[src/rtl/regfile_arb_pkg.sv]
// regfile_arb_pkg: shared types for regfile_arbiter.
//   state_t - access sequencer states (IDLE -> ACCESS -> RESP)
//   req_t   - request latched at accept time
//   DATA_W_DEF / ADDR_W_DEF - default widths, matching register_file_3
package regfile_arb_pkg;

    localparam int DATA_W_DEF = 16;
    localparam int ADDR_W_DEF = 5;

    typedef enum logic [1:0] {
        IDLE   = 2'd0,
        ACCESS = 2'd1,
        RESP   = 2'd2
    } state_t;

    typedef struct packed {
        logic                  we;
        logic                  re1;
        logic                  re2;
        logic [ADDR_W_DEF-1:0] rs1;
        logic [ADDR_W_DEF-1:0] rs2;
        logic [ADDR_W_DEF-1:0] rd;
        logic [DATA_W_DEF-1:0] wdata;
        logic                  id;
    } req_t;

endpackage

[src/rtl/rr_arbiter_2.sv]
// rr_arbiter_2: grant logic for two requesters.
//   clk, rst_n : clock, synchronous active-low reset
//   valid      : per-requester request valid
//   advance    : a grant was accepted this cycle
//   grant      : one-hot winner, zero when nothing is valid
// Macro REGFILE_ARB_RR_EN selects round-robin (pointer register built);
// otherwise requester 0 has fixed priority and no state exists.
module rr_arbiter_2 (
    input  logic       clk,
    input  logic       rst_n,
    input  logic [1:0] valid,
    input  logic       advance,
    output logic [1:0] grant
);

`ifdef REGFILE_ARB_RR_EN
    // ptr names the requester that wins a tie.
    logic ptr;

    always_ff @(posedge clk) begin
        if (!rst_n)
            ptr <= 1'b0;
        else if (advance)
            ptr <= ~grant[1];   // hand the tie to whoever just lost
    end

    always_comb begin
        grant = valid;
        if (valid == 2'b11)
            grant = ptr ? 2'b10 : 2'b01;
    end
`else
    always_comb begin
        grant = valid;
        if (valid[0])
            grant = 2'b01;
    end

    // Pointer not built in fixed-priority mode.
    logic unused_ok;
    assign unused_ok = &{1'b0, clk, rst_n, advance};
`endif

endmodule

[src/rtl/regfile_arbiter.sv]
// regfile_arbiter: shares the write port and two read ports of the 32x16
// SIMD register file between two requesters.
//   clk, rst_n              : clock, synchronous active-low reset
//   req_*                   : per-requester valid/ready request channel,
//                             requester i fields at [i*W +: W]
//   rsp_*                   : registered response (valid/ready), id + read data
//   rf_*                    : register file control, active only in ACCESS
// Macro REGFILE_ARB_RR_EN: round-robin instead of fixed priority.
module regfile_arbiter
    import regfile_arb_pkg::*;
#(
    parameter int DATA_W = DATA_W_DEF,
    parameter int ADDR_W = ADDR_W_DEF,
    parameter int NREQ   = 2
) (
    input  logic                   clk,
    input  logic                   rst_n,
    input  logic [NREQ-1:0]        req_valid,
    output logic [NREQ-1:0]        req_ready,
    input  logic [NREQ-1:0]        req_we,
    input  logic [NREQ-1:0]        req_re1,
    input  logic [NREQ-1:0]        req_re2,
    input  logic [NREQ*ADDR_W-1:0] req_rs1,
    input  logic [NREQ*ADDR_W-1:0] req_rs2,
    input  logic [NREQ*ADDR_W-1:0] req_rd,
    input  logic [NREQ*DATA_W-1:0] req_wdata,
    output logic                   rsp_valid,
    input  logic                   rsp_ready,
    output logic                   rsp_id,
    output logic [DATA_W-1:0]      rsp_rs1_data,
    output logic [DATA_W-1:0]      rsp_rs2_data,
    output logic [ADDR_W-1:0]      rf_rs1,
    output logic [ADDR_W-1:0]      rf_rs2,
    output logic [ADDR_W-1:0]      rf_rd,
    output logic [DATA_W-1:0]      rf_wr_data,
    output logic                   rf_rd_wr_en,
    output logic                   rf_rs1_rd_en,
    output logic                   rf_rs2_rd_en,
    input  logic [DATA_W-1:0]      rf_rs1_data,
    input  logic [DATA_W-1:0]      rf_rs2_data
);

    state_t          state, state_nxt;
    req_t            lat, win;
    logic [NREQ-1:0] grant;
    logic            fire;
    logic            acc;
    logic            sel;

    rr_arbiter_2 u_arb (
        .clk     (clk),
        .rst_n   (rst_n),
        .valid   (req_valid),
        .advance (fire),
        .grant   (grant)
    );

    // Offer a grant only when idle; rst_n gating keeps everything quiet
    // through a reset cycle.
    assign req_ready = (rst_n && state == IDLE) ? grant : '0;
    assign fire      = |(req_valid & req_ready);
    assign sel       = grant[1];

    always_comb begin
        win.id    = sel;
        win.we    = sel ? req_we[1]  : req_we[0];
        win.re1   = sel ? req_re1[1] : req_re1[0];
        win.re2   = sel ? req_re2[1] : req_re2[0];
        win.rs1   = sel ? req_rs1[ADDR_W +: ADDR_W]   : req_rs1[0 +: ADDR_W];
        win.rs2   = sel ? req_rs2[ADDR_W +: ADDR_W]   : req_rs2[0 +: ADDR_W];
        win.rd    = sel ? req_rd[ADDR_W +: ADDR_W]    : req_rd[0 +: ADDR_W];
        win.wdata = sel ? req_wdata[DATA_W +: DATA_W] : req_wdata[0 +: DATA_W];
    end

    always_comb begin
        state_nxt = state;
        case (state)
            IDLE:    if (fire) state_nxt = ACCESS;
            ACCESS:  state_nxt = RESP;
            RESP:    if (rsp_ready) state_nxt = IDLE;
            default: state_nxt = IDLE;
        endcase
    end

    always_ff @(posedge clk) begin
        if (!rst_n) begin
            state        <= IDLE;
            lat          <= '0;
            rsp_id       <= 1'b0;
            rsp_rs1_data <= '0;
            rsp_rs2_data <= '0;
        end else begin
            state <= state_nxt;
            if (state == IDLE && fire)
                lat <= win;
            // Regfile reads are combinational, so the data seen here is the
            // pre-write value even when this request also writes.
            if (state == ACCESS) begin
                rsp_id       <= lat.id;
                rsp_rs1_data <= lat.re1 ? rf_rs1_data : '0;
                rsp_rs2_data <= lat.re2 ? rf_rs2_data : '0;
            end
        end
    end

    // Gated by rst_n so a write sitting in ACCESS is never issued on the
    // reset edge.
    assign acc          = rst_n && (state == ACCESS);
    assign rsp_valid    = rst_n && (state == RESP);
    assign rf_rs1       = acc ? lat.rs1 : '0;
    assign rf_rs2       = acc ? lat.rs2 : '0;
    assign rf_rd        = acc ? lat.rd  : '0;
    assign rf_wr_data   = acc ? lat.wdata : '0;
    assign rf_rs1_rd_en = acc && lat.re1;
    assign rf_rs2_rd_en = acc && lat.re2;
    // The regfile does not protect x0, so x0 writes are dropped here.
    assign rf_rd_wr_en  = acc && lat.we && (lat.rd != '0);

endmodule

[config.mk]
export PLATFORM = asap7
export DESIGN_NAME = regfile_arbiter
export DESIGN_NICKNAME = d
export VERILOG_FILES = /design/src/rtl/regfile_arb_pkg.sv /design/src/rtl/rr_arbiter_2.sv /design/src/rtl/regfile_arbiter.sv
export SDC_FILE = /design/constraint.sdc
export NUM_CORES = 1
export LEC_CHECK = 0
export BUFFER_PORTS_ARGS = -buffer_cell BUFx4_ASAP7_75t_R
export CAP_MARGIN = 10
export CORE_MARGIN = 1
export CORE_UTILIZATION = 35
export CORNER = BC
export CTS_CLUSTER_DIAMETER = 15
export DETAILED_ROUTE_END_ITERATION = 10
export PLACE_DENSITY = 0.62
export REMOVE_ABC_BUFFERS = 1
export SLEW_MARGIN = 10
export SYNTH_ARGS = -nofsm -noshare
export SYNTH_HDL_FRONTEND = slang
export SYNTH_SLANG_ARGS = --single-unit
[constraint.sdc]
# times in ps, capacitances in fF
create_clock -name clk -period 310 [get_ports clk]
set_input_delay 31 -clock clk [delete_from_list [all_inputs] [get_ports clk]]
set_output_delay 31 -clock clk [all_outputs]
set_load 1 [all_outputs]
==> impl_metrics.toml, run 1 <==
[status]
status = "finished clean"

[finish]
final_common_cell = "BUFx4"
fillCellCount = 679
n_antenna_cell = 0
area_growth_pct = 42.22
drive_above_1_share = 0.4264
nets = 625
finalNonFillerCells = 607
design_area_um2 = 65.32
final_cell_mix = "BUFx4 (183), INVx1 (71), DFFHQNx1 (70)"

[power_and_ir_drop]
p_sw_frac = 0.2475
ir_drop_mv = 3.073
pwr-share-seq = 0.503
total_power_w = 0.0007718
p_int_w = 0.0005807
p_sw_w = 0.0001910
p_clk_frac = 0.299
total_leakage_power_nw = 41.07
combPwrFrac = 0.198
cellPowerDensity_nw_per_um2 = 11820

[run]
maxCapViolCount = 0

[setup_path]
critPathRequiredTime_ps = 279
crit_type = "register to output port"
crit_fanout = 15
crit_path_end_kind = "output port"
cp.arrival_ps = 244
start_kind = "register"

[synth]
synth_seq_cells = 70
yosysTopAreaCell = "DFFHQNx1"
synth-warning-count = 1
synth-seq-area-share = 0.4444
syn-cell-area_um2 = 45.93
netlist.area_leader.share = 0.4444
synth_cell_types = 22
yosys-top-cells-area = "DFFHQNx1 (44%), AO32x1 (8.6%), AND3x1 (7.4%)"
synthCells = 361
postSynthAreaPerCell_um2 = 0.1272

[timing]
timing.final.crit_period_ps = 275.2
relSlewSlack = 0.5574
fmax_ghz = 3.634
tightest_slew_ps = 141.6
post-route-period-util = 0.8878
setup_violations = 0
finClkSkew_ps = 2.057
hold_viol_final = 0
slew_violations = 0
rsz0062_at_grt = "no"
setup_tns_ps = 0

[placement]
hpwl_um = 907.8
io_buffers = 174
placedCellCount = 593
place_congestion = 0.5845
place_area_um2 = 63.74

[clock_tree]
clkLatencyLatePin_ps = 45
cts_tree = "done"
cts.clk_slew.worst_paths_ps = 16
cts_resized = 0
cts.sink_count = 70
cts_max_level = 3
cts_buffers = 9
ctsHoldBuffers = 0
root_buffer = "BUFx4"
cts_setup_buffers = 0
cts.path.max_buffers = 2

[route]
antenna_left = 0
drtIter0Drc = 62
routed_wl_mm = 1.222
via_count = 3834
dr.pass1.iters = 4
vias_per_cell = 6.316
drc = 0
post_drt_wl_per_cell_um = 2.013

[floorplanning]
io_pins = 175
fp.coreArea_um2 = 129.2
die_x_um = 13.46
die_area_um2 = 181.0
start_util = 0.3555
die_y_um = 13.46
rows = 42

[hold_path]
min-delay-path-class = "primary input to register"

[global_route]
grt_pass1_vias = 3536
grt_pass1_wl_mm = 1.855
grt-ovfl-total = 0
grt_usage = 0.08156
grt_max_degree = 37
[layer usage]
layer / vias to the layer above / GRT usage / wire [µm]
M5: 0 / 0.02506 / 47
M1: 1550 / - / -
M6: 0 / 0 / 0
M2: 1915 / 0.1969 / 522
M7: - / 0 / 0
M3: 302 / 0.1233 / 453
M4: 67 / 0.06235 / 197
[power groups by stage]
| stage | Sequential (W) | Combinational, W | Clock (W) |
|---|---|---|---|
| after floorplan | 0.000398 | 0.0000777 | 0 |
| after global placement | 0.000401 | 0.000152 | 0 |
| after detailed placement | 0.000400 | 0.000153 | 0 |
| after CTS | 0.000388 | 0.000153 | 0.000235 |
| after global routing | 0.000389 | 0.000160 | 0.000245 |
| final | 0.000388 | 0.000153 | 0.000231 |
[final cells by class]
class,instances,area (µm²),area share
clock buffers,14,1.575,0.02411
inverters,74,3.295,0.05045
multi-input cells,187,19.48,0.2982
flip-flops and latches,70,20.41,0.3125
well taps,84,2.449,0.03750
repair buffers,178,18.11,0.2772
[cell usage after synthesis]
cell      instances
AND3x1           39
AND2x2            2
OA211x2           2
DFFHQNx1         70
BUFx4f            1
INVx1            71
INVx2             2
AO21x1           34
BUFx2            18
NOR2x1           33
BUFx6f            6
AO22x1           15
INVx3             1
AND5x1            1
AND3x2            1
NOR2x2            3
BUFx3             5
AO22x2           18
NAND2x2           1
AO32x1           34
OR2x6             1
OR3x1             3
[worst max-delay path: stages (launching register included)]
cell and delay (ps):
DFFHQNx1 49, INVx2 12, OR3x1 58, BUFx3 41, NOR2x1 12, BUFx4 20
[sequential cells by signal, indices dropped and copies added (netlist names)]
register / count
state: 2
rsp_rs2_data: 16
rsp_id: 1
rsp_rs1_data: 16
lat: 35
[path summary, 6_finish.rpt]
kind                                 from                             to  slack (ps)  cells after the start
max                 state[1]$_SDFFE_PN0P_                  rf_wr_data[2]          35                      5
min                       rf_rs2_data[12]  rsp_rs2_data[12]$_SDFFE_PN0P_           3                      2
min reg2reg  rsp_rs1_data[3]$_SDFFE_PN0P_   rsp_rs1_data[3]$_SDFFE_PN0P_          43                      2
max reg2reg         state[1]$_SDFFE_PN0P_  rsp_rs1_data[12]$_SDFFE_PN0P_         111                      4
[metrics by stage]
stage | worst slack [ps] | utilization | hold WS [ps]
after floorplan | 49.50 | - | 35.09
after global placement | 86.80 | 0.4933 | 42.99
after detailed placement | 86.07 | 0.4933 | 42.98
after CTS | 34.14 | 0.5055 | 2.489
after global routing | 23.52 | 0.5055 | 0.6462
final | 34.79 | 0.5055 | 3.382
[cell families after synthesis]
kind of cell | after synthesis | share of synthesized area
DFF | 70 | 0.4444
buffers and inverters | 104 | 0.1314
AOI/OAI and AO/OA | 103 | 0.2562
and+or+nand+nor | 84 | 0.1679
Power figures use the tool's default switching activity.
==> run 2, diff against run 1 <==
- CELL_PAD_IN_SITES_DETAIL_PLACEMENT: unset -> 0
- CELL_PAD_IN_SITES_GLOBAL_PLACEMENT: unset -> 2
- CORE_UTILIZATION: 35 -> 31
- CTS_BUF_LIST: unset -> BUFx4_ASAP7_75t_R BUFx8_ASAP7_75t_R
- PLACE_DENSITY: 0.62 -> 0.87
==> run 2 against run 1 <==
Compared with the run above:
- wire length up 5.2%
- maximum frequency down 4.1%
- global-route usage down 0.37 points
==> impl_metrics.toml, run 2 (synthesized netlist as in run 1, its figures left out) <==
[floorplanning]
die_y_um = 14.17
die_x_um = 14.17
start_util = 0.3196
fp.coreArea_um2 = 143.7
die_area_um2 = 200.8
io_pins = 175
rows = 44

[timing]
relSlewSlack = 0.5490
tightest_slew_ps = 144.3
setup_violations = 0
timing.final.crit_period_ps = 287.1
fin_ws_ps = 22.92
hold_viol_final = 0
rsz0062_at_grt = "no"
finClkSkew_ps = 2.369
slew_violations = 0
setup_tns_ps = 0
fmax_ghz = 3.483
post-route-period-util = 0.9261

[finish]
top_register = "lat"
area_growth_pct = 43.59
largest_register_ffs = 35
fillCellCount = 727
nets = 633
drive_above_1_share = 0.4361
n_antenna_cell = 0
final_common_cell = "BUFx4"
final_cell_mix = "BUFx4 (184), INVx1 (71), DFFHQNx1 (70)"
largestRegisters = "lat (35), rsp_rs1_data (16), rsp_rs2_data (16)"
post-route-util = 0.4589

[route]
drtIter0Drc = 69
via_count = 3895
routed_wl_mm = 1.286
post_drt_wl_per_cell_um = 2.074
vias_per_cell = 6.282
antenna_left = 0
dr.pass1.iters = 3
drc = 0

[setup_path]
crit_fanout = 23
crit_path_end_kind = "output port"
crit_type = "register to output port"
cp.arrival_ps = 256
start_kind = "register"
critPathRequiredTime_ps = 279

[power_and_ir_drop]
p_int_w = 0.0005611
ir_drop_mv = 3.028
p_sw_frac = 0.2636
total_leakage_power_nw = 41.32
p_clk_frac = 0.287
pwr-share-seq = 0.509
p_sw_w = 0.0002009
combPwrFrac = 0.204
cellPowerDensity_nw_per_um2 = 11560

[clock_tree]
cts.sink_count = 70
cts_setup_buffers = 0
cts.path.max_buffers = 2
ctsHoldBuffers = 0
root_buffer = "BUFx4"
cts_max_level = 3
cts_buffers = 9
clkLatencyLatePin_ps = 46
cts_resized = 0
cts.clk_slew.worst_paths_ps = 18
cts_tree = "done"

[placement]
hpwl_um = 931.8
place_congestion = 0.5803
dp_slack_ps = 81.98
io_buffers = 174

[hold_path]
min-delay-path-class = "primary input to register"

[global_route]
grt_pass1_wl_mm = 1.940
grt_max_degree = 39
grt_pass1_vias = 3750
grt-ovfl-total = 0
grt_usage = 0.07784

[status]
status = "finished clean"

[run]
maxCapViolCount = 0
==> run 2: cell types whose count changed in the layout (fill, tap and decap cells not counted) <==
cell	change
BUFx6f	+1
BUFx3	-3
BUFx8	+1
BUFx12	-1
INVx4	+1
BUFx4	+1
BUFx4f	-3
INVx3	+1
INVx2	+2
BUFx2	+9
==> run 2: cell type report <==
class,instances,area (µm²),share of cell area
clock inverter,4,0.2770,0.004201
inverter,74,3.295,0.04997
sequential,70,20.41,0.3095
multi-input combinational,187,19.48,0.2954
tap,88,2.566,0.03891
clock buffer,11,1.196,0.01813
timing repair buffer,186,18.72,0.2839
==> run 2: through the flow <==
stage,instances,hold WS [ps],area (µm²),power (W)
global route,620,0.1046,65.95,0.0007848
floorplan,331,35.09,43.19,0.0004756
finish,620,2.536,65.95,0.0007620
CTS,610,1.527,65.22,0.0007639
detailed placement,595,42.95,63.74,0.0005529
global placement,595,42.99,63.74,0.0005524
==> run 2: worst paths after layout <==
check	startpoint	slack [ps]	end	cells past startpoint
worst min-delay path	rf_rs1_data[0]	3	rsp_rs1_data[0]$_SDFFE_PN0P_	2
worst max-delay path	state[1]$_SDFFE_PN0P_	23	rf_wr_data[3]	5
worst min register to register	rsp_rs1_data[9]$_SDFFE_PN0P_	43	rsp_rs1_data[9]$_SDFFE_PN0P_	2
worst max register to register	state[1]$_SDFFE_PN0P_	105	rsp_rs1_data[15]$_SDFFE_PN0P_	4
==> run 2: critical path, stage by stage, from the launching register on <==
cell,delay (ps)
DFFHQNx1,50
INVx2,13
OR3x1,60
BUFx6f,34
NOR2x1,15
BUFx4,21
==> run 2: power groups by stage <==
stage | Combinational [W] | Clock [W] | Sequential (W)
final | 0.000155 | 0.000219 | 0.000388
after global routing | 0.000163 | 0.000233 | 0.000389
after CTS | 0.000154 | 0.000223 | 0.000388
after detailed placement | 0.000153 | 0 | 0.000400
after global placement | 0.000152 | 0 | 0.000401
after floorplan | 0.0000777 | 0 | 0.000398
==> run 2: metal layers <==
layer | part of all wire | up-vias | wire length, µm | track usage
M5 | 0.045 | 0 | 58 | 0.02354
M1 | - | 1567 | - | -
M6 | 0 | 0 | 0 | 0
M7 | 0 | - | 0 | 0
M3 | 0.37 | 309 | 471 | 0.1203
M4 | 0.19 | 68 | 240 | 0.06828
M2 | 0.40 | 1951 | 515 | 0.1763
==> run 3, diff against run 2 <==
- MAX_ROUTING_LAYER: unset -> M5
==> run 3 against run 2 <==
Compared with the run above:
- first-iteration DRC count increased by 17%
- utilization is 0.53 points higher
- combinational power hardly changed
- clock skew up 0.13 ps
- sequential share of layout area down 0.35 points
- non-clock buffer count increased by 10
- final area rose by 1.1%
- cell count up 1.8%
- total power grew 0.44%
- via count increased by 2.0%
- count of clock-buffer cells in the layout up 1
- clock power about the same
- critical endpoint is now rf_rs2[1]
==> impl_metrics.toml, run 3 (synthesized netlist as in run 1, its figures left out) <==
[global_route]
grt_pass1_vias = 3742
grt_pass1_wl_mm = 1.938
grt_max_degree = 39
grt-ovfl-total = 0
grt_usage = 0.1013

[floorplanning]
die_area_um2 = 200.8
io_pins = 175
fp.coreArea_um2 = 143.7
rows = 44
die_x_um = 14.17
die_y_um = 14.17
start_util = 0.3196

[finish]
drive_above_1_share = 0.4475
largestRegisters = "lat (35), rsp_rs1_data (16), rsp_rs2_data (16)"
final_cell_mix = "BUFx4 (186), INVx1 (71), DFFHQNx1 (70)"
area_growth_pct = 45.24
finalNonFillerCells = 631
post-route-util = 0.4642
largest_register_ffs = 35
final_common_cell = "BUFx4"
n_antenna_cell = 0
nets = 643
top_register = "lat"

[placement]
place_congestion = 0.6360
io_buffers = 174
placedCellCount = 595
hpwl_um = 931.8

[clock_tree]
cts_resized = 0
cts_tree = "done"
root_buffer = "BUFx4"
clkLatencyLatePin_ps = 46
cts.path.max_buffers = 2
cts.sink_count = 70
cts.clk_slew.worst_paths_ps = 17
cts_buffers = 9
cts_max_level = 3

[route]
drc = 0
antenna_left = 0
dr.pass1.iters = 2
routed_wl_mm = 1.295
post_drt_wl_per_cell_um = 2.052
drtIter0Drc = 81
via_count = 3973
vias_per_cell = 6.296

[timing]
rsz0062_at_grt = "no"
fmax_ghz = 3.515
hold_viol_final = 0
setup_tns_ps = 0
timing.final.crit_period_ps = 284.5
finClkSkew_ps = 2.502
post-route-period-util = 0.9178
slew_violations = 0
setup_violations = 0
relSlewSlack = 0.5606
tightest_slew_ps = 140.6

[setup_path]
cp_slowest_cell = "OR3x1"
critical_path.cell_chain = "INVx2, OR3x1, BUFx6f, NOR2x1, BUFx4"
crit_fanout = 23
max_stage_delay_ps = 61
crit_type = "register to output port"
cp.arrival_ps = 254
crit_path_end_kind = "output port"
critPathRequiredTime_ps = 279
start_kind = "register"

[power_and_ir_drop]
ir_drop_mv = 3.000
total_leakage_power_nw = 41.75
cellPowerDensity_nw_per_um2 = 11470

[hold_path]
min-delay-path-class = "primary input to register"

[run]
maxCapViolCount = 0

[status]
status = "finished clean"
## run 3: per-layer routing
layer / vias to the layer above / GRT usage / routed length, µm
M7: - / - / 0
M6: 0 / - / 0
M5: 0 / 0.02417 / 55
M4: 67 / 0.06405 / 219
M3: 297 / 0.1214 / 487
M2: 2021 / 0.1787 / 534
M1: 1588 / - / -
## run 3: final timing paths
path | from | end | slack (ps) | cells past startpoint
hold reg to reg | rsp_rs1_data[13]$_SDFFE_PN0P_ | rsp_rs1_data[13]$_SDFFE_PN0P_ | 43 | 2
hold / removal | rf_rs1_data[6] | rsp_rs1_data[6]$_SDFFE_PN0P_ | 2 | 2
setup reg to reg | state[1]$_SDFFE_PN0P_ | rsp_rs1_data[1]$_SDFFE_PN0P_ | 105 | 4
setup / recovery | state[1]$_SDFFE_PN0P_ | rf_rs2[1] | 25 | 5
## run 3: where the power goes
part | switching, W | total [W] | internal, W
Clock | 0.000122 | 0.000219 | 0.0000975
Combinational | 0.0000639 | 0.000158 | 0.0000945
Sequential | 0.0000159 | 0.000388 | 0.000372
Total | 0.000201 | 0.000765 | 0.000564
## run 3: repair_timing
action / in CTS / in global routing
endpoints found under the hold margin: 0 / 20
setup buffers: 0 / 0
hold buffers: 0 / 20
endpoints found under the setup margin: 0 / 0
## run 3: critical path: cells and delay by family, from the launching register on
family        cells  cell delay [ps]
simple gates      2               74
buf+inv           3               68
flops             1               49
## run 3: area by class of cell
type	instances	area, µm²
fillers	719	77.00
flip-flops and latches	70	20.41
multi-input cells	187	19.48
repair buffers	196	19.45
inverters	74	3.295
well taps	88	2.566
clock buffers	12	1.225
clock inverters	4	0.2770
## run 3: stage by stage
stage	total power [W]	cell area, µm²	hold WS [ps]	setup WS, ps
floorplan	0.0004756	43.19	35.09	49.50
global placement	0.0005524	63.74	43.00	84.31
detailed placement	0.0005531	63.74	43.04	81.43
CTS	0.0007646	65.25	1.222	28.20
global route	0.0007893	66.70	0.01010	14.69
finish	0.0007654	66.70	2.210	25.50
